[src/rtl/instruction_cache_unit_pkg.sv]
// Shared constants for the instruction cache.
// Geometry: direct-mapped, 8 blocks of 128 bits (four 32-bit words) over a
// 1 KB instruction space. Also defines the cache controller state encoding.
package instruction_cache_unit_pkg;

    localparam int TAG_W      = 3;
    localparam int INDEX_W    = 3;
    localparam int WORD_SEL_W = 2;
    localparam int BLOCK_W    = 128;
    localparam int NUM_BLOCKS = 8;
    localparam int MEM_ADDR_W = 6;
    localparam int WORD_W     = 32;

    typedef enum logic [1:0] {
        ST_IDLE     = 2'd0,
        ST_MEM_READ = 2'd1,
        ST_UPDATE   = 2'd2
    } state_t;

endpackage

[src/rtl/instruction_cache_unit_if.sv]
// Bus bundle between CPU fetch stage, instruction cache and instruction memory.
//   ADDRESS      CPU -> cache   instruction byte address
//   INSTRUCTION  cache -> CPU   fetched word, meaningful only when BUSYWAIT=0
//   BUSYWAIT     cache -> CPU   stall; CPU holds ADDRESS stable while high
//   MEM_READ     cache -> mem   block read request
//   MEM_ADDRESS  cache -> mem   block address {tag, index}
//   MEM_READDATA mem -> cache   16-byte block, word 0 in bits [31:0]
//   MEM_BUSYWAIT mem -> cache   high while busy; low means MEM_READDATA is valid
// Handshake: a request is MEM_READ held high with a stable MEM_ADDRESS; it
// completes on the first rising edge where MEM_BUSYWAIT is low. On the CPU
// side BUSYWAIT is the inverse of "ready": INSTRUCTION is consumed only on an
// edge where BUSYWAIT is low.
// Modports: slave = cache side, master = CPU/memory environment side.
interface instruction_cache_unit_if;

    logic [31:0]                                        ADDRESS;
    logic [31:0]                                        INSTRUCTION;
    logic                                               BUSYWAIT;
    logic                                               MEM_READ;
    logic [instruction_cache_unit_pkg::MEM_ADDR_W-1:0]  MEM_ADDRESS;
    logic [instruction_cache_unit_pkg::BLOCK_W-1:0]     MEM_READDATA;
    logic                                               MEM_BUSYWAIT;

    modport slave (
        input  ADDRESS, MEM_READDATA, MEM_BUSYWAIT,
        output INSTRUCTION, BUSYWAIT, MEM_READ, MEM_ADDRESS
    );

    modport master (
        output ADDRESS, MEM_READDATA, MEM_BUSYWAIT,
        input  INSTRUCTION, BUSYWAIT, MEM_READ, MEM_ADDRESS
    );

endinterface

[src/rtl/icache_word_select.sv]
// Selects one 32-bit word out of a 128-bit cache block.
//   block : 128-bit block, word 0 in bits [31:0]
//   sel   : word index within the block
//   word  : selected word (purely combinational)
module icache_word_select
    import instruction_cache_unit_pkg::*;
(
    input  logic [BLOCK_W-1:0]    block,
    input  logic [WORD_SEL_W-1:0] sel,
    output logic [WORD_W-1:0]     word
);

    always_comb begin
        word = block[WORD_W-1:0];
        case (sel)
            2'd0: word = block[31:0];
            2'd1: word = block[63:32];
            2'd2: word = block[95:64];
            2'd3: word = block[127:96];
            default: word = block[31:0];
        endcase
    end

endmodule

[src/rtl/instruction_cache_unit.sv]
// Read-only direct-mapped instruction cache, 8 x 128-bit blocks.
// Hits return the instruction combinationally in the same cycle; a miss
// stalls the CPU, fetches the whole block from memory and refills the line.
//   CLK, RESET   : clock, synchronous active-high reset
//   bus (slave)  : CPU fetch and instruction memory signals
//   debug_state  : current controller state
module instruction_cache_unit
    import instruction_cache_unit_pkg::*;
(
    input  logic                    CLK,
    input  logic                    RESET,
    instruction_cache_unit_if.slave bus,
    output state_t                  debug_state
);

    logic [TAG_W-1:0]      addr_tag;
    logic [INDEX_W-1:0]    addr_index;
    logic [WORD_SEL_W-1:0] addr_word;

    // Upper address bits alias into the 1 KB space; byte offset is ignored.
    logic unused_addr_bits;

    assign addr_tag         = bus.ADDRESS[9:7];
    assign addr_index       = bus.ADDRESS[6:4];
    assign addr_word        = bus.ADDRESS[3:2];
    assign unused_addr_bits = ^{bus.ADDRESS[31:10], bus.ADDRESS[1:0]};

    logic [NUM_BLOCKS-1:0] valid_q;
    logic [TAG_W-1:0]      tag_q  [NUM_BLOCKS];
    logic [BLOCK_W-1:0]    data_q [NUM_BLOCKS];

    state_t state_q, state_d;
    logic   hit;
    logic   busywait;
    logic   mem_read;

    assign hit = valid_q[addr_index] && (tag_q[addr_index] == addr_tag);

    icache_word_select u_word_select (
        .block (data_q[addr_index]),
        .sel   (addr_word),
        .word  (bus.INSTRUCTION)
    );

    always_comb begin
        state_d  = state_q;
        busywait = 1'b1;
        mem_read = 1'b0;
        case (state_q)
            ST_IDLE: begin
                busywait = !hit;
                if (!hit) state_d = ST_MEM_READ;
            end
            ST_MEM_READ: begin
                mem_read = 1'b1;
                if (!bus.MEM_BUSYWAIT) state_d = ST_UPDATE;
            end
            ST_UPDATE: begin
                state_d = ST_IDLE;
            end
            default: state_d = ST_IDLE;
        endcase
    end

    always_ff @(posedge CLK) begin
        if (RESET) state_q <= ST_IDLE;
        else       state_q <= state_d;
    end

    // The CPU holds ADDRESS during the stall, so the line being refilled is
    // still addressed by ADDRESS in UPDATE; MEM_READDATA is still driven then.
    always_ff @(posedge CLK) begin
        if (RESET)                     valid_q             <= '0;
        else if (state_q == ST_UPDATE) valid_q[addr_index] <= 1'b1;
    end

    // Tag and data need no reset: a cleared valid bit masks them.
    always_ff @(posedge CLK) begin
        if (!RESET && state_q == ST_UPDATE) begin
            tag_q[addr_index]  <= addr_tag;
            data_q[addr_index] <= bus.MEM_READDATA;
        end
    end

    assign bus.BUSYWAIT    = busywait;
    assign bus.MEM_READ    = mem_read;
    assign bus.MEM_ADDRESS = {addr_tag, addr_index};
    assign debug_state     = state_q;

endmodule

[src/flat_wrapper.sv]
// flat-port wrapper written by rule: the top's interface ports become plain ports
module instruction_cache_unit_flat import instruction_cache_unit_pkg::*;
  (CLK, RESET, debug_state, bus_ADDRESS, bus_MEM_READDATA, bus_MEM_BUSYWAIT, bus_INSTRUCTION, bus_BUSYWAIT, bus_MEM_READ, bus_MEM_ADDRESS);
  instruction_cache_unit_if bus_i ();
  input  logic CLK;
  input  logic RESET;
  output state_t debug_state;
  input wire logic [$bits(bus_i.ADDRESS)-1:0] bus_ADDRESS;
  input wire logic [$bits(bus_i.MEM_READDATA)-1:0] bus_MEM_READDATA;
  input wire logic [$bits(bus_i.MEM_BUSYWAIT)-1:0] bus_MEM_BUSYWAIT;
  output wire logic [$bits(bus_i.INSTRUCTION)-1:0] bus_INSTRUCTION;
  output wire logic [$bits(bus_i.BUSYWAIT)-1:0] bus_BUSYWAIT;
  output wire logic [$bits(bus_i.MEM_READ)-1:0] bus_MEM_READ;
  output wire logic [$bits(bus_i.MEM_ADDRESS)-1:0] bus_MEM_ADDRESS;
  assign bus_i.ADDRESS = bus_ADDRESS;
  assign bus_i.MEM_READDATA = bus_MEM_READDATA;
  assign bus_i.MEM_BUSYWAIT = bus_MEM_BUSYWAIT;
  assign bus_INSTRUCTION = bus_i.INSTRUCTION;
  assign bus_BUSYWAIT = bus_i.BUSYWAIT;
  assign bus_MEM_READ = bus_i.MEM_READ;
  assign bus_MEM_ADDRESS = bus_i.MEM_ADDRESS;
  instruction_cache_unit u_core (.CLK(CLK), .RESET(RESET), .bus(bus_i), .debug_state(debug_state));
endmodule
[config.mk]
export PLATFORM = asap7
export DESIGN_NAME = instruction_cache_unit_flat
export DESIGN_NICKNAME = d
export VERILOG_FILES = /design/src/rtl/instruction_cache_unit_pkg.sv /design/src/rtl/instruction_cache_unit_if.sv /design/src/rtl/icache_word_select.sv /design/src/rtl/instruction_cache_unit.sv /design/src/flat_wrapper.sv
export SDC_FILE = /design/constraint.sdc
export NUM_CORES = 1
export LEC_CHECK = 0
export BUFFER_PORTS_ARGS = -buffer_cell BUFx2_ASAP7_75t_R
export CAP_MARGIN = 25
export CORE_MARGIN = 1
export CORE_UTILIZATION = 62
export CORNER = WC
export DETAILED_ROUTE_END_ITERATION = 6
export GPL_ROUTABILITY_DRIVEN = 1
export GPL_TIMING_DRIVEN = 0
export HOLD_SLACK_MARGIN = 3.0
export PLACE_DENSITY = 0.89
export SKIP_LAST_GASP = 1
export SLEW_MARGIN = 40
export SYNTH_ARGS = -nofsm -noshare
export SYNTH_HDL_FRONTEND = slang
export SYNTH_HIERARCHICAL = 1
export SYNTH_MINIMUM_KEEP_SIZE = 0
export SYNTH_SLANG_ARGS = --single-unit
[constraint.sdc]
# times in ps, capacitances in fF
create_clock -name CLK -period 600 [get_ports CLK]
set_input_delay 90 -clock CLK [delete_from_list [all_inputs] [get_ports CLK]]
set_output_delay 90 -clock CLK [all_outputs]
set_load 2 [all_outputs]
[asap7_excerpts/config.mk]
# Some lines of asap7/config.mk
# A value set with ?= is a default, which the design's own settings replace.
export DONT_USE_CELLS          = *x1p*_ASAP7* *xp*_ASAP7*
export DONT_USE_CELLS          += SDF* ICG*
export IO_PLACER_H             ?= M4
export IO_PLACER_V             ?= M5
export MIN_ROUTING_LAYER       ?= M2
export MIN_CLK_ROUTING_LAYER   ?= M4
export MAX_ROUTING_LAYER       ?= M7
[asap7_excerpts/tech.lef]
# Some lines of asap7/lef/asap7_tech_1x_201209.lef
LAYER M2
  TYPE ROUTING ;
  DIRECTION HORIZONTAL ;
  WIDTH 0.018 ;
  PITCH 0.045 0.036 ;
END M2
LAYER M3
  TYPE ROUTING ;
  DIRECTION VERTICAL ;
  PITCH 0.036 ;
  WIDTH 0.018 ;
END M3
LAYER M4
  TYPE ROUTING ;
  DIRECTION HORIZONTAL ;
  PITCH 0.048 ;
  WIDTH 0.024 ;
END M4
LAYER M5
  TYPE ROUTING ;
  DIRECTION VERTICAL ;
  PITCH 0.048 ;
  WIDTH 0.024 ;
END M5
LAYER M6
  TYPE ROUTING ;
  DIRECTION HORIZONTAL ;
  PITCH 0.064 ;
  WIDTH 0.032 ;
END M6
LAYER M7
  TYPE ROUTING ;
  DIRECTION VERTICAL ;
  PITCH 0.064 ;
  WIDTH 0.032 ;
  TYPE ROUTING ;
  DIRECTION VERTICAL ;
END M7
# Some lines of asap7/lef/asap7sc7p5t_28_R_1x_220121a.lef
SITE asap7sc7p5t
  CLASS CORE ;
  SIZE 0.054 BY 0.270 ;
END asap7sc7p5t
[asap7_excerpts/setRC.tcl]
# Some lines of asap7/setRC.tcl
# Resistance in kohm and capacitance in fF, per um of wire. Final timing uses extracted values instead.
set_layer_rc -layer M2 -resistance 4.62311E-02 -capacitance 1.84542E-01
set_layer_rc -layer M3 -resistance 3.63251E-02 -capacitance 1.53955E-01
set_layer_rc -layer M4 -resistance 2.03083E-02 -capacitance 1.89434E-01
set_layer_rc -layer M5 -resistance 1.93005E-02 -capacitance 1.71593E-01
set_layer_rc -layer M6 -resistance 1.18619E-02 -capacitance 1.76146E-01
set_layer_rc -layer M7 -resistance 1.25311E-02 -capacitance 1.47030E-01
set_wire_rc -signal -resistance 3.23151E-02 -capacitance 1.73323E-01
set_wire_rc -clock -resistance 5.13971E-02 -capacitance 1.44549E-01
[asap7_excerpts/cells.lib]
/* Parts of the Liberty data used for synthesis and timing (excerpt, values as in the source). It
   holds, for a selection of cell families, the type with the most total area after synthesis of the
   first run. Some cells of the worst setup path after synthesis of the first run are included.
   Delay tables are given for some arcs of that path, cut to the rows and columns near its slews and
   loads. Where several tables fit an arc's edges, the slowest sets its delay; tables that set no
   delay on this path are left out. The other tables are samples, cut to their first index points.
   Units and nominal conditions, the same in each file, are given once. Everything else is left out.
   */
/* asap7/lib/NLDM/asap7sc7p5t_AO_RVT_SS_nldm_211120.lib.gz */
library (asap7sc7p5t_AO_RVT_SS_nldm_211120) {
  delay_model : table_lookup;
  capacitive_load_unit (1,ff);
  leakage_power_unit : "1pW";
  time_unit : "1ps";
  voltage_unit : "1V";
  nom_temperature : 100;
  nom_voltage : 0.63;
  operating_conditions (PVT_0P63V_100C) {
    process : 1;
    temperature : 100;
    voltage : 0.63;
  }
  power_lut_template (power_template_7x7_x1) {
    variable_1 : input_transition_time;
    variable_2 : total_output_net_capacitance;
  }
  cell (AO21x1_ASAP7_75t_R) {
    area : 0.08748;
    leakage_power () {
      value : 1595.57;
    }
    pin (Y) {
      direction : output;
      function : "(A1 * A2) + (B)";
      max_capacitance : 46.08;
      internal_power () {
        related_pin : "B";
        when : "(!A1 * !A2)";
        rise_power (power_template_7x7_x1) {
          index_1 ("5, 10, 20");
          index_2 ("0.72, 1.44");
          values ( \
            "0.0825674, 0.085276", \
            "0.0801757, 0.0829891", \
            "0.0757783, 0.0782676" \
          );
        }
      }
    }
    pin (A1) {
      direction : input;
      capacitance : 0.514506;
    }
    pin (A2) {
      direction : input;
      capacitance : 0.528252;
    }
    pin (B) {
      direction : input;
      capacitance : 0.529141;
    }
  }
}
/* asap7/lib/NLDM/asap7sc7p5t_INVBUF_RVT_SS_nldm_220122.lib.gz */
library (asap7sc7p5t_INVBUF_RVT_SS_nldm_211120) {
  lu_table_template (delay_template_7x7_x1) {
    variable_1 : input_net_transition;
    variable_2 : total_output_net_capacitance;
  }
  cell (BUFx3_ASAP7_75t_R) {
    area : 0.08748;
    pin (Y) {
      direction : output;
      function : "A";
      max_capacitance : 92.16;
      timing () {
        related_pin : "A";
        timing_sense : positive_unate;
        timing_type : combinational;
        cell_fall (delay_template_7x7_x1) {
          index_1 ("20, 40, 80");
          index_2 ("1.44, 2.88, 5.76, 11.52, 23.04");
          values ( \
            "30.0864, 33.4763, 39.1304, 49.1311, 68.0859", \
            "37.0392, 40.4033, 46.0787, 56.0753, 74.8951", \
            "47.6339, 51.3206, 57.2445, 67.4644, 86.3942" \
          );
        }
      }
    }
    pin (A) {
      direction : input;
      capacitance : 0.587707;
    }
  }
  cell (INVx3_ASAP7_75t_R) {
    area : 0.0729;
    pin (Y) {
      direction : output;
      function : "!A";
      max_capacitance : 92.16;
      timing () {
        related_pin : "A";
        timing_sense : negative_unate;
        timing_type : combinational;
        cell_fall (delay_template_7x7_x1) {
          index_1 ("20, 40, 80");
          index_2 ("1.44, 2.88, 5.76");
          values ( \
            "11.2209, 14.3869, 19.3142", \
            "14.9617, 19.5175, 26.2252", \
            "19.9924, 26.2912, 36.0137" \
          );
        }
      }
    }
    pin (A) {
      direction : input;
      capacitance : 1.64217;
    }
  }
}
/* asap7/lib/NLDM/asap7sc7p5t_OA_RVT_SS_nldm_211120.lib.gz */
library (asap7sc7p5t_OA_RVT_SS_nldm_211120) {
  lu_table_template (delay_template_7x7_x1) {
    variable_1 : input_net_transition;
    variable_2 : total_output_net_capacitance;
  }
  cell (OAI22x1_ASAP7_75t_R) {
    area : 0.1458;
    leakage_power () {
      value : 2409.13;
    }
    pin (Y) {
      direction : output;
      function : "(!A1 * !A2) + (!B1 * !B2)";
      max_capacitance : 46.08;
      timing () {
        related_pin : "A2";
        timing_sense : negative_unate;
        timing_type : combinational;
        when : "(!A1 * B1 * !B2)";
        cell_rise (delay_template_7x7_x1) {
          index_1 ("10, 20, 40");
          index_2 ("0.72, 1.44");
          values ( \
            "16.8173, 21.7724", \
            "19.7373, 24.5954", \
            "24.9835, 30.7957" \
          );
        }
      }
    }
    pin (A1) {
      direction : input;
      capacitance : 0.986373;
    }
    pin (A2) {
      direction : input;
      capacitance : 1.12479;
    }
    pin (B1) {
      direction : input;
      capacitance : 0.900174;
    }
    pin (B2) {
      direction : input;
      capacitance : 1.03847;
    }
  }
}
/* asap7/lib/NLDM/asap7sc7p5t_SEQ_RVT_SS_nldm_220123.lib */
library (asap7sc7p5t_SEQ_RVT_SS_nldm_220123) {
  power_lut_template (passive_power_template_7x1) {
    variable_1 : input_transition_time;
  }
  cell (DFFHQNx1_ASAP7_75t_R) {
    area : 0.2916;
    leakage_power () {
      value : 3148.24;
    }
    pin (QN) {
      direction : output;
      function : "IQN";
      max_capacitance : 46.08;
    }
    pin (CLK) {
      direction : input;
      capacitance : 0.446638;
      internal_power () {
        when : "(!D * !QN)";
        fall_power (passive_power_template_7x1) {
          index_1 ("5, 10, 20");
          values ( \
            "0.451302, 0.449199, 0.445102" \
          );
        }
      }
    }
    pin (D) {
      direction : input;
      capacitance : 0.524726;
    }
    ff (IQN,IQNN) {
      clocked_on : "CLK";
      next_state : "!D";
    }
  }
}
/* asap7/lib/NLDM/asap7sc7p5t_SIMPLE_RVT_SS_nldm_211120.lib.gz */
library (asap7sc7p5t_SIMPLE_RVT_SS_nldm_211120) {
  lu_table_template (delay_template_7x7_x1) {
    variable_1 : input_net_transition;
    variable_2 : total_output_net_capacitance;
  }
  cell (NAND2x1_ASAP7_75t_R) {
    area : 0.08748;
    pin (Y) {
      direction : output;
      function : "(!A) + (!B)";
      max_capacitance : 46.08;
      timing () {
        related_pin : "B";
        timing_sense : negative_unate;
        timing_type : combinational;
        cell_fall (delay_template_7x7_x1) {
          index_1 ("10, 20, 40");
          index_2 ("0.72, 1.44");
          values ( \
            "10.6959, 13.9157", \
            "13.6523, 17.3212", \
            "17.6222, 22.6604" \
          );
        }
      }
    }
    pin (A) {
      direction : input;
      capacitance : 0.924899;
    }
    pin (B) {
      direction : input;
      capacitance : 0.924444;
    }
  }
  cell (NOR2x1_ASAP7_75t_R) {
    area : 0.08748;
    leakage_power () {
      value : 1352.53;
    }
    pin (Y) {
      direction : output;
      function : "(!A * !B)";
      max_capacitance : 46.08;
    }
    pin (A) {
      direction : input;
      capacitance : 0.940205;
    }
    pin (B) {
      direction : input;
      capacitance : 0.955654;
    }
  }
  cell (NOR2x2_ASAP7_75t_R) {
    area : 0.1458;
    pin (Y) {
      direction : output;
      function : "(!A * !B)";
      max_capacitance : 92.16;
      timing () {
        related_pin : "A";
        timing_sense : negative_unate;
        timing_type : combinational;
        cell_rise (delay_template_7x7_x1) {
          index_1 ("10, 20, 40");
          index_2 ("1.44, 2.88");
          values ( \
            "15.4182, 20.1236", \
            "18.1916, 22.9273", \
            "21.93, 27.5243" \
          );
        }
      }
    }
    pin (A) {
      direction : input;
      capacitance : 1.81013;
    }
    pin (B) {
      direction : input;
      capacitance : 1.92722;
    }
  }
  cell (OR3x1_ASAP7_75t_R) {
    area : 0.08748;
    pin (Y) {
      direction : output;
      function : "(A) + (B) + (C)";
      max_capacitance : 46.08;
      timing () {
        related_pin : "A";
        timing_sense : positive_unate;
        timing_type : combinational;
        cell_fall (delay_template_7x7_x1) {
          index_1 ("20, 40, 80");
          index_2 ("2.88, 5.76");
          values ( \
            "57.772, 73.2835", \
            "63.2867, 78.7947", \
            "73.3708, 89.0467" \
          );
        }
      }
    }
    pin (A) {
      direction : input;
      capacitance : 0.549179;
    }
    pin (B) {
      direction : input;
      capacitance : 0.510903;
    }
    pin (C) {
      direction : input;
      capacitance : 0.511424;
    }
  }
}
# --- The excerpt's cells in the synthesized netlist of the first run ---
synth_cell_usage:
  columns: ["cell_type", "n", "area_um2"]
  rows:
  - ["DFFHQNx1", 1058, 308.513]
  - ["AO21x1", 1063, 92.991]
  - ["NOR2x1", 1048, 91.679]
  - ["OAI22x1", 372, 54.238]
  - ["BUFx3", 165, 14.434]
  - ["NAND2x1", 81, 7.086]
  - ["NOR2x2", 39, 5.686]
  - ["OR3x1", 57, 4.986]
  - ["INVx3", 1, 0.073]
  - ["other types (25)", 629, 66.397]
  - ["all cells", 4513, 646.084]

# --- Slew, load and delay along the worst setup path after synthesis of the first run ---
# No wires, ideal clock.
synth_launch:
  kind: "input to output"
  input_arrival_ps: 90.0
synth_path_arcs:
  columns: ["cell_type", "pins", "edge_in_out", "input_slew_ps", "fanout", "load_fF", "arc_delay_ps", "t_out_ps"]
  rows:
  - ["BUFx6f", "A->Y", "rise->rise", 0.0, 8, 6.35, 23.0, 113.0]
  - ["INVx3", "A->Y", "rise->fall", 21.2, 6, 4.76, 18.0, 131.0]
  - ["OR3x1", "A->Y", "fall->fall", 20.3, 4, 3.41, 60.7, 191.7]
  - ["BUFx3", "A->Y", "fall->fall", 44.8, 10, 5.71, 47.3, 239.1]
  - ["BUFx3", "A->Y", "fall->fall", 26.9, 10, 6.42, 42.7, 281.7]
  - ["BUFx4f", "A->Y", "fall->fall", 28.6, 10, 10.98, 46.1, 327.8]
  - ["OAI22x1", "A2->Y", "fall->rise", 34.3, 1, 0.50, 21.8, 349.7]
  - ["OR3x1", "B->Y", "rise->rise", 34.3, 1, 0.92, 30.8, 380.5]
  - ["NAND2x1", "B->Y", "rise->fall", 18.8, 1, 0.36, 11.5, 392.0]
  - ["OA211x2", "B->Y", "fall->fall", 11.0, 1, 1.81, 56.3, 448.3]
  - ["NOR2x2", "A->Y", "fall->rise", 26.4, 1, 2.00, 21.3, 469.6]
synth_path_end:
  arrival_ps: 469.6
  required_ps: 510.0
  setup_slack_ps: 40.4

==> metrics, run 1 <==
Synth top cells by count AO21x1 (1063), DFFHQNx1 (1058), NOR2x1 (1048); M2 usage between 40 and 50%; Final Critical Period a little under 700 ps; Setup CP Type primary input to output port; Reg-to-Reg End u_core/data_q[7][91]; worst vdd ir 4.77 mV; M4 Use GR ~15%; clock slew seen by the registers of the worst setup and hold paths 28 ps; RR Startpoint u_core/debug_state[0]; Endpoint, Worst Hold u_core/data_q[4][34]; main combinational cell family by area after synthesis compound AO/OA/AOI/OAI gates; most common cell in the netlist AO21x1; Worst-Skew Late Latency 158 ps; # H-tree levels 2; Routed Antenna Nets 0; RSZ-0062 raised after global routing true; outcome finished, violations left; TNS Setup -2013 ps; reg-to-reg slack, setup ~57 ps; fin util between 70% and 80%; per-cell routed wire length ~4.2 µm; f_max between 1000 and 1500 MHz; Post-Syn Area between 600 and 700 µm²; n_diodes 0; measured slew at the worst slew-check pin roughly 140 ps; CTS sink count between 1000 and 1500; adder-cell share of the synthesized area 0%; asr flop ratio synth 0%; Area growth, synth to finish 16.1%; busiest grt layer M2; Worst path max stage delay 71 ps; Setup crit end kind output port; failing checks negative setup slack; Final setup viols 33; Seq/Total Area, Yosys 47.8%; Mean Syn Cell Area around 0.14 µm²; row count roughly 120; Worst Hold Depth 3; post-synthesis simple-gate area fraction ~18%; drt drc 0; Final Skew 15.9 ps; crit-path most repeated cell BUFx12f; die height between 30 and 40 µm; hold_sp bus_MEM_READDATA[34]; reg2reg path depth 7; Final nets between 5000 and 6000; GRT Total Usage about 22%; dpl cells ~5000; PwrDens 5990 nW/µm²; Die Area 1180 µm²; synth unique cells 34; M3 usage roughly two fifths; Critical Path Start Type primary input; Mapped Cells 4513; max_cap viols 0; CTS tree built; vias in the first global route between 40000 and 50000; root buf cell BUFx8; DR pass1 iterations 5; DRT Wirelength 22900 µm; GPL Wtd Cong 0.716; crit-path cells BUFx12f, INVx5, OR3x2, BUFx12f, BUFx12f, BUFx12f, OAI22x1, OR4x1, NAND2x1, OA211x2, NOR2x2, BUFx6f; # IOs ~210; Detailed Place HPWL around 14000 µm; total CTS buffers 55; largest net degree at the start of global routing 26; Final Cycle Share 113%; IO Port Bufs 175; final worst slack -78.6 ps; Max Fanout on Critical Path 8; HP Class primary input to register; number of failing hold endpoints at the final stage 0; Max-slew headroom between 50% and 60%; first-pass GRT wire length ~30000 µm; Worst Path Arrival 589 ps; grt total ovfl 0; core area about 1000 µm²; Initial DRC Count around 1600; #FFs+latches synth about 1100; Initial Utilization a little over 60%; leakage about 9800 nW; Final Max Tran Viols 0; CP max-delay cell OR3x2; Post-Syn Nets around 4700; xor and xnor area share after synthesis less than 1%; top cell type by total area after synthesis DFFHQNx1; share of cells above drive strength 1 between 20% and 30%; die width between 30 and 40 µm; Synth area leaders DFFHQNx1 (48%), AO21x1 (14%), NOR2x1 (14%), OAI22x1 (8.4%), BUFx3 (2.2%); Compound-Gate Fraction of Synth Area a little over a quarter; fin cells roughly 5500; via density per instance 9.40; CTS Buffer Depth 3; Worst EP required 510 ps; Main synth FF type DFFHQNx1; post-synth top area share between 40% and 50%; Synth Warn # 34; via count ~52000
## stage by stage
| step | instance area, µm² | hold WS, ps | power [mW] | setup slack [ps] |
|---|---|---|---|---|
| 2_1_floorplan | 646 | 77.4 | 2.99 | 40.4 |
| 3_3_place_gp | 668 | 79.3 | 3.13 | -230 |
| 3_5_place_dp | 668 | 79.9 | 3.15 | -241 |
| 4_1_cts | 745 | 3.02 | 4.43 | -41.1 |
| 5_1_grt | 750 | 0.289 | 4.55 | -70.0 |
| 6_report | 750 | 8.30 | 4.50 | -78.6 |
## cells in the final DEF (no fill, tap or decap), types with 53 or more instances in the layout
cell,count
OAI22x1,372
OA211x2,75
OR3x1,54
NOR2x1,1047
DFFHQNx1,1058
BUFx3,125
BUFx6f,94
AO21x1,1063
OAI21x1,53
OR4x1,70
OA222x2,53
BUFx12f,133
INVx1,81
BUFx2,578
NAND2x1,79
## final cells by class
class                           instances  area [µm²]
Clock inverter                         12        1.46
Fill cell                            4250         286
Tap cell                              298        8.69
Buffer                                375        53.2
Timing Repair Buffer                  581        51.9
Sequential cell                      1058         309
Multi-Input combinational cell       2982         297
Clock buffer                           89        24.7
Inverter                               98        4.71
## sequential cells by signal (all words and copies together), names as in the netlist
register            count
u_core/tag_q           24
u_core/valid_q          8
u_core/data_q        1024
u_core/debug_state      2
## cell families (layout without fill, tap and decap cells)
logic type      count (synthesis)  count (layout)
compound gates               1657            1657
simple gates                 1324            1324
flops                        1058            1058
xor+xnor                        1               1
buf+inv                       473            1155
## timing repair
| item | 4_1_cts | 5_1_grt |
|---|---|---|
| hold buffers | 246 | 9 |
| gates cloned | 38 | 4 |
| setup buffers | 79 | 31 |
| gates resized for setup | 572 | 38 |
| pin swaps | 115 | 89 |
| setup endpoints to repair | 33 | 33 |
| hold endpoints to repair | 1049 | 23 |
## power by group
part           internal (mW)  total (mW)  switching, mW  leakage (nW)
clock network          0.691        1.27          0.575           548
registers               2.11        2.36          0.242          3500
logic                  0.492       0.875          0.377          5790
total                   3.29        4.50           1.19          9840
## worst max path at each step
stage / slack [ps] / startpoint / to
4_1_cts: -41 / u_core/data_q[1][107] / bus_INSTRUCTION[11]
6_report: -79 / bus_ADDRESS[6] / bus_INSTRUCTION[29]
2_1_floorplan: 40 / bus_ADDRESS[4] / bus_INSTRUCTION[27]
3_5_place_dp: -241 / bus_ADDRESS[6] / bus_INSTRUCTION[28]
3_3_place_gp: -230 / bus_ADDRESS[6] / bus_INSTRUCTION[28]
5_1_grt: -70 / bus_ADDRESS[6] / bus_INSTRUCTION[29]
## worst max-delay path: cells and delay by family
kind / cells / cell delay (ps)
buf+inv: 6 / 189
compound gates: 2 / 91
simple gates: 4 / 180
## routing by layer
layer	vias to the layer above	wire length, µm
M7	-	233
M6	54	305
M5	215	1870
M4	1277	5180
M3	6762	9670
M2	26400	5670
M1	16900	-
Power figures use the tool's default switching activity.
==> run 2, diff against run 1 <==
CTS_BUF_LIST = BUFx8_ASAP7_75t_R BUFx16f_ASAP7_75t_R   (was unset)
==> run 2 against run 1 <==
Against the previous run:
- the run still ends with negative setup slack unresolved
- fmax shrank 0.18%
- worst hold slack gained 0.33 ps
- via count shrank 0.75%
- register-to-register slack lost 5 ps
- combinational power is essentially flat
- routed wire length shrank 1.3%
- cell count is essentially flat
- largest cell class unchanged
- sequential share of layout area grew 0.11 points
- count of clock-buffer cells in the layout shrank 16
- final area shrank 0.27%
- highest routed layer unchanged
==> metrics, run 2 (synthesized netlist as in run 1, its figures left out) <==
outcome finished, violations left; failing checks negative setup slack; area occupied by multi-input gates slightly below 300 µm²; share of cells above drive strength 1 25.1%; row count between 100 and 150; Worst Path Arrival just under 600 ps; Final Cell Area between 700 and 800 µm²; RSZ-0062 raised after global routing true; fin cells ~5500; per-cell routed wire length slightly above 4 µm; Final Cycle Share 113%; PwrDens just under 6000 nW/µm²; Setup crit end kind output port; Worst path max stage delay between 70 and 80 ps; Final Critical Period ~680 ps; IO Port Bufs 175; switching pwr between 1 and 1.5 mW; Die Area between 1000 and 1500 µm²; clock slew seen by the registers of the worst setup and hold paths 30 ps; drt drc 0; f_max ~1500 MHz; Clock Power Share between 20 and 30%; first-pass GRT wire length ~30000 µm; CTS tree built; combinational power share between 10% and 20%; vias in the first global route about 44000; Worst-Skew Late Latency 156 ps; uppermost routed layer M7; DRT Wirelength ~23000 µm; worst vdd ir about 4.3 mV; # H-tree levels 2; measured slew at the worst slew-check pin 137 ps; Net Sw Frac a little over a quarter; via count just over 50000; most common cell after layout, fill and taps aside AO21x1; Area growth, synth to finish 15.8%; Detailed Place HPWL 14100 µm; Top Registers u_core/data_q (1024), u_core/tag_q (24), u_core/valid_q (8); grt total ovfl 0; largest net degree at the start of global routing 26; Initial Utilization between 60% and 70%; n_diodes 0; Seq pwr share 53.3%; dpl cells approximately 5000; die height approximately 34 µm; routed wl M4 5040 µm; GRT Total Usage 22.0%; WP buf/inv 6; via density per instance 9.32; Final setup viols 33; Max-slew headroom 57.1%; leakage around 10000 nW; Final Skew approximately 15 ps; Routed Antenna Nets 0; total CTS buffers 55; max_cap viols 0; number of failing hold endpoints at the final stage 0; Worst EP required 510 ps; fill cell count around 4300; Final Max Tran Viols 0; M3 wire len a little under 10000 µm; final worst slack -79.8 ps; crit-path leading delay family buffers and inverters; Max Fanout on Critical Path 8; internal power consumption between 3 and 4 mW; placed cell area 668 µm²; core area between 1000 and 1500 µm²; CTS sink count about 1100; Register Area approximately 300 µm²; Initial DRC Count approximately 1600; Setup CP Type primary input to output port; GPL Wtd Cong just over 0.7; commonest non-fill, non-tap cells in the layout AO21x1 (1063), DFFHQNx1 (1058), NOR2x1 (1047); CP max-delay cell OR4x1; DR pass1 iterations 5; Final nets approximately 5300; most flop-heavy register u_core/data_q; crit-path most repeated cell BUFx12f; # IOs between 200 and 250; die width 34.3 µm; crit-path cells BUFx12f, BUFx12f, NAND2x2, BUFx12f, BUFx4, BUFx6f, OAI22x1, OR4x1, NAND2x1, OA211x2, NOR2x2, BUFx3; DRT M2 WL between 5000 and 6000 µm; Critical Path Start Type primary input; root buf cell BUFx8; max reg flops slightly above 1000; CTS Buffer Depth 3; TNS Setup -1908 ps; HP Class primary input to register
run 2: changes by cell type in the layout (fill, tap and decap cells not counted), sizes merged:
cell  delta
BUF     -12
INV     +16
run 2: power by group through the flow:
stage	clock network, mW	logic, mW	registers (mW)
finish	1.19	0.873	2.35
global route	1.22	0.891	2.36
detailed placement	0	0.753	2.40
CTS	1.17	0.837	2.35
floorplan	0	0.620	2.37
global placement	0	0.742	2.39
run 2: worst min-delay path, stage by stage:
cell and delay, ps:
BUFx2 25, BUFx2 40, AO21x1 37
run 2: worst paths after layout:
kind	endpoint	cells past startpoint	start	slack [ps]
max	bus_INSTRUCTION[2]	12	bus_ADDRESS[4]	-80
min	u_core/data_q[5][81]	3	bus_MEM_READDATA[81]	9
max reg2reg	u_core/data_q[7][96]	7	u_core/debug_state[0]	52
min reg2reg	u_core/valid_q[5]	1	u_core/valid_q[5]	81
run 2: cell type report:
type / count / area share, %
Clock inverter: 28 / 0.306
Timing Repair Buffer: 585 / 6.94
Buffer: 375 / 7.12
Clock buffer: 73 / 2.90
Multi-Input combinational cell: 2982 / 39.7
Tap cell: 298 / 1.16
Sequential cell: 1058 / 41.2
Inverter: 98 / 0.629
run 2: timing repair:
action	in CTS	in global routing
pin swaps	129	94
endpoints found under the hold margin	1049	40
setup endpoints to repair	33	33
setup buffers	83	19
resized for setup	573	22
hold buffers	259	13
gates cloned	36	2
run 2: metal layers:
layer / vias up / track usage [%]
M4: 1116 / 14.6
M1: 16900 / -
M6: 42 / 1.44
M3: 6544 / 39.2
M2: 26500 / 43.1
M5: 151 / 11.6
M7: - / 1.06
run 2: metrics by stage:
step / power (mW) / utilization (%) / setup slack [ps] / hold slack [ps]
after floorplan: 2.99 / - / 40.4 / 77.4
after CTS: 4.35 / 71.9 / -42.2 / 3.07
after global placement: 3.13 / 64.4 / -230 / 79.3
after global routing: 4.47 / 72.2 / -64.4 / 2.48
final: 4.42 / 72.2 / -79.8 / 8.63
after detailed placement: 3.15 / 64.4 / -241 / 79.9
==> run 3, diff against run 2 <==
CORE_UTILIZATION = 58   (was 62)
PLACE_DENSITY = 0.85   (was 0.89)
==> run 3 against run 2 <==
Against the previous run:
- the run still ends with negative setup slack unresolved
- via count fell by 0.45%
- global-route usage shrank 1.4 points
- first-iteration DRC count down 0.98%
- critical path depth is 1 higher
- die area up 6.5%
- final area grew 0.34%
- sequential share of layout area decreased by 0.14 points
- clock power barely moved
- setup slack improved by 15 ps
- clock skew increased by 5.3 ps
- critical path type unchanged
==> metrics, run 3 (synthesized netlist as in run 1, its figures left out) <==
outcome finished, violations left; failing checks negative setup slack; Setup crit end kind output port; max_cap viols 0; die width roughly 35 µm; Final Cycle Share 111%; die height about 35 µm; Worst-Skew Late Latency approximately 160 ps; total CTS buffers 56; largest net degree at the start of global routing 26; CTS Buffer Depth 3; via density per instance approximately 9.2; Die Area 1250 µm²; Worst Hold Depth 3; DR pass1 iterations 7; placed cell area ~670 µm²; Final setup viols 33; fin util 67.8%; row count around 120; # H-tree levels 2; pre-CTS setup slack -244 ps; IO Port Bufs approximately 180; combinational power share around a fifth; Max Fanout on Critical Path 8; Seq pwr share between 50% and 60%; PwrDens around 5900 nW/µm²; Initial DRC Count roughly 1600; n_diodes 0; Critical Path Start Type primary input; vias in the first global route roughly 43000; worst vdd ir between 3 and 4 mV; Area growth, synth to finish 16.2%; reg2reg path depth 7; per-cell routed wire length between 4 and 5 µm; Final Max Tran Viols 0; Setup CP Type primary input to output port; M4 Use GR around 13%; Clock Power Share 26.6%; # IOs 205; Endpoint, Worst Hold u_core/data_q[7][48]; number of failing hold endpoints at the final stage 0; reg-to-reg slack, setup 49 ps; internal power consumption about 3.2 mW; Net Sw Frac 27.2%; M3 usage 37.7%; leakage between 9000 and 10000 nW; share of cells above drive strength 1 25.5%; Final Cell Area 751 µm²; max reg flops just over 1000; commonest non-fill, non-tap cells in the layout AO21x1 (1063), DFFHQNx1 (1058), NOR2x1 (1047); drt drc 0; Worst Path Arrival around 570 ps; most common cell after layout, fill and taps aside AO21x1; grt total ovfl 0; Detailed Place HPWL around 14000 µm; final worst slack -64.5 ps; dpl cells 4996; measured slew at the worst slew-check pin ~130 ps; Worst EP required 510 ps; via count just over 50000; clock slew seen by the registers of the worst setup and hold paths 26 ps; busiest grt layer M2; CTS tree built; Power Total ~4.4 mW; switching pwr about 1.2 mW; root buf cell BUFx8; RR Startpoint u_core/debug_state[0]; Reg-to-Reg End u_core/data_q[7][108]; first-pass GRT wire length about 30000 µm; fin cells 5544; core area 1110 µm²; CTS sink count about 1100; fill cell count around 4800; RSZ-0062 raised after global routing true; Final nets 5355; Initial Utilization ~58%; DRT Wirelength 22600 µm; Routed Antenna Nets 0; Top Registers u_core/data_q (1024), u_core/tag_q (24), u_core/valid_q (8); HP Class primary input to register; Max-slew headroom approximately three fifths; most flop-heavy register u_core/data_q; GPL Wtd Cong ~0.7; GRT Total Usage between 20% and 30%; f_max approximately 1500 MHz; hold_sp bus_MEM_READDATA[48]; M2 usage a little over two fifths; Final Critical Period between 600 and 700 ps; Final Skew about 20 ps
==> run 3: cell count changes in the layout (fill, tap and decap cells not counted), moves of 2 or more <==
cell | previous run | this run
BUFx2 | 583 | 599
BUFx3 | 119 | 133
BUFx6f | 88 | 95
BUFx16f | 61 | 55
BUFx4f | 30 | 35
BUFx12f | 134 | 130
INVx1 | 86 | 90
BUFx8 | 12 | 15
INVx2 | 25 | 22
INVx5 | 4 | 1
INVx8 | 0 | 3
INVx6 | 1 | 3
==> run 3: power groups by stage <==
stage | combinational [mW] | sequential, mW | clock, mW
after CTS | 0.842 | 2.35 | 1.15
after global placement | 0.743 | 2.39 | 0
after floorplan | 0.620 | 2.37 | 0
final | 0.872 | 2.35 | 1.17
after detailed placement | 0.753 | 2.40 | 0
after global routing | 0.892 | 2.36 | 1.20
==> run 3: what timing repair did <==
action | in CTS | in global routing
endpoints found under the hold margin | 1057 | 36
setup endpoints to repair | 33 | 33
hold buffers | 274 | 9
pin swaps | 143 | 94
setup buffers | 118 | 12
cloned | 35 | 3
resized for setup | 572 | 33
==> run 3: routing by layer <==
| layer | vias to the layer above | wire [µm] |
|---|---|---|
| M7 | - | 5 |
| M5 | 83 | 1620 |
| M4 | 982 | 4860 |
| M3 | 6193 | 9880 |
| M1 | 17000 | - |
| M2 | 26800 | 6100 |
| M6 | 4 | 124 |
==> run 3: cell type report <==
class	count	area, µm²	area share [%]
multi-input cells	2982	297	39.6
repair buffers	623	55.0	7.32
clock inverters	32	3.31	0.441
flip-flops and latches	1058	309	41.1
plain buffers	373	52.9	7.05
clock buffers	70	20.3	2.70
well taps	308	8.98	1.20
inverters	98	4.68	0.623
==> run 3: through the flow <==
step	setup TNS (ps)	hold slack, ps
5_1_grt	-1616	3.58
3_5_place_dp	-7036	80.0
3_3_place_gp	-7076	79.5
2_1_floorplan	0	77.4
6_report	-1740	11.7
4_1_cts	-1110	3.12
==> run 3: critical path, stage by stage <==
cell	delay (ps)
BUFx12f	23
AND2x4	35
NAND2x2	33
BUFx6f	49
BUFx12f	39
BUFx2	47
OA22x2	43
AND4x1	53
INVx1	25
NAND2x1	24
OA211x2	46
NOR2x2	25
BUFx6f	31
==> run 3: how the worst max path moves through the flow <==
stage / start / end / slack, ps / depth (start not counted)
final: bus_ADDRESS[5] / bus_INSTRUCTION[31] / -64 / 13
after global routing: bus_ADDRESS[5] / bus_INSTRUCTION[15] / -61 / 13
after CTS: u_core/data_q[7][107] / bus_INSTRUCTION[11] / -50 / 8
after detailed placement: bus_ADDRESS[6] / bus_INSTRUCTION[28] / -244 / 12
after global placement: bus_ADDRESS[6] / bus_INSTRUCTION[28] / -245 / 12
after floorplan: bus_ADDRESS[4] / bus_INSTRUCTION[27] / 40 / 11
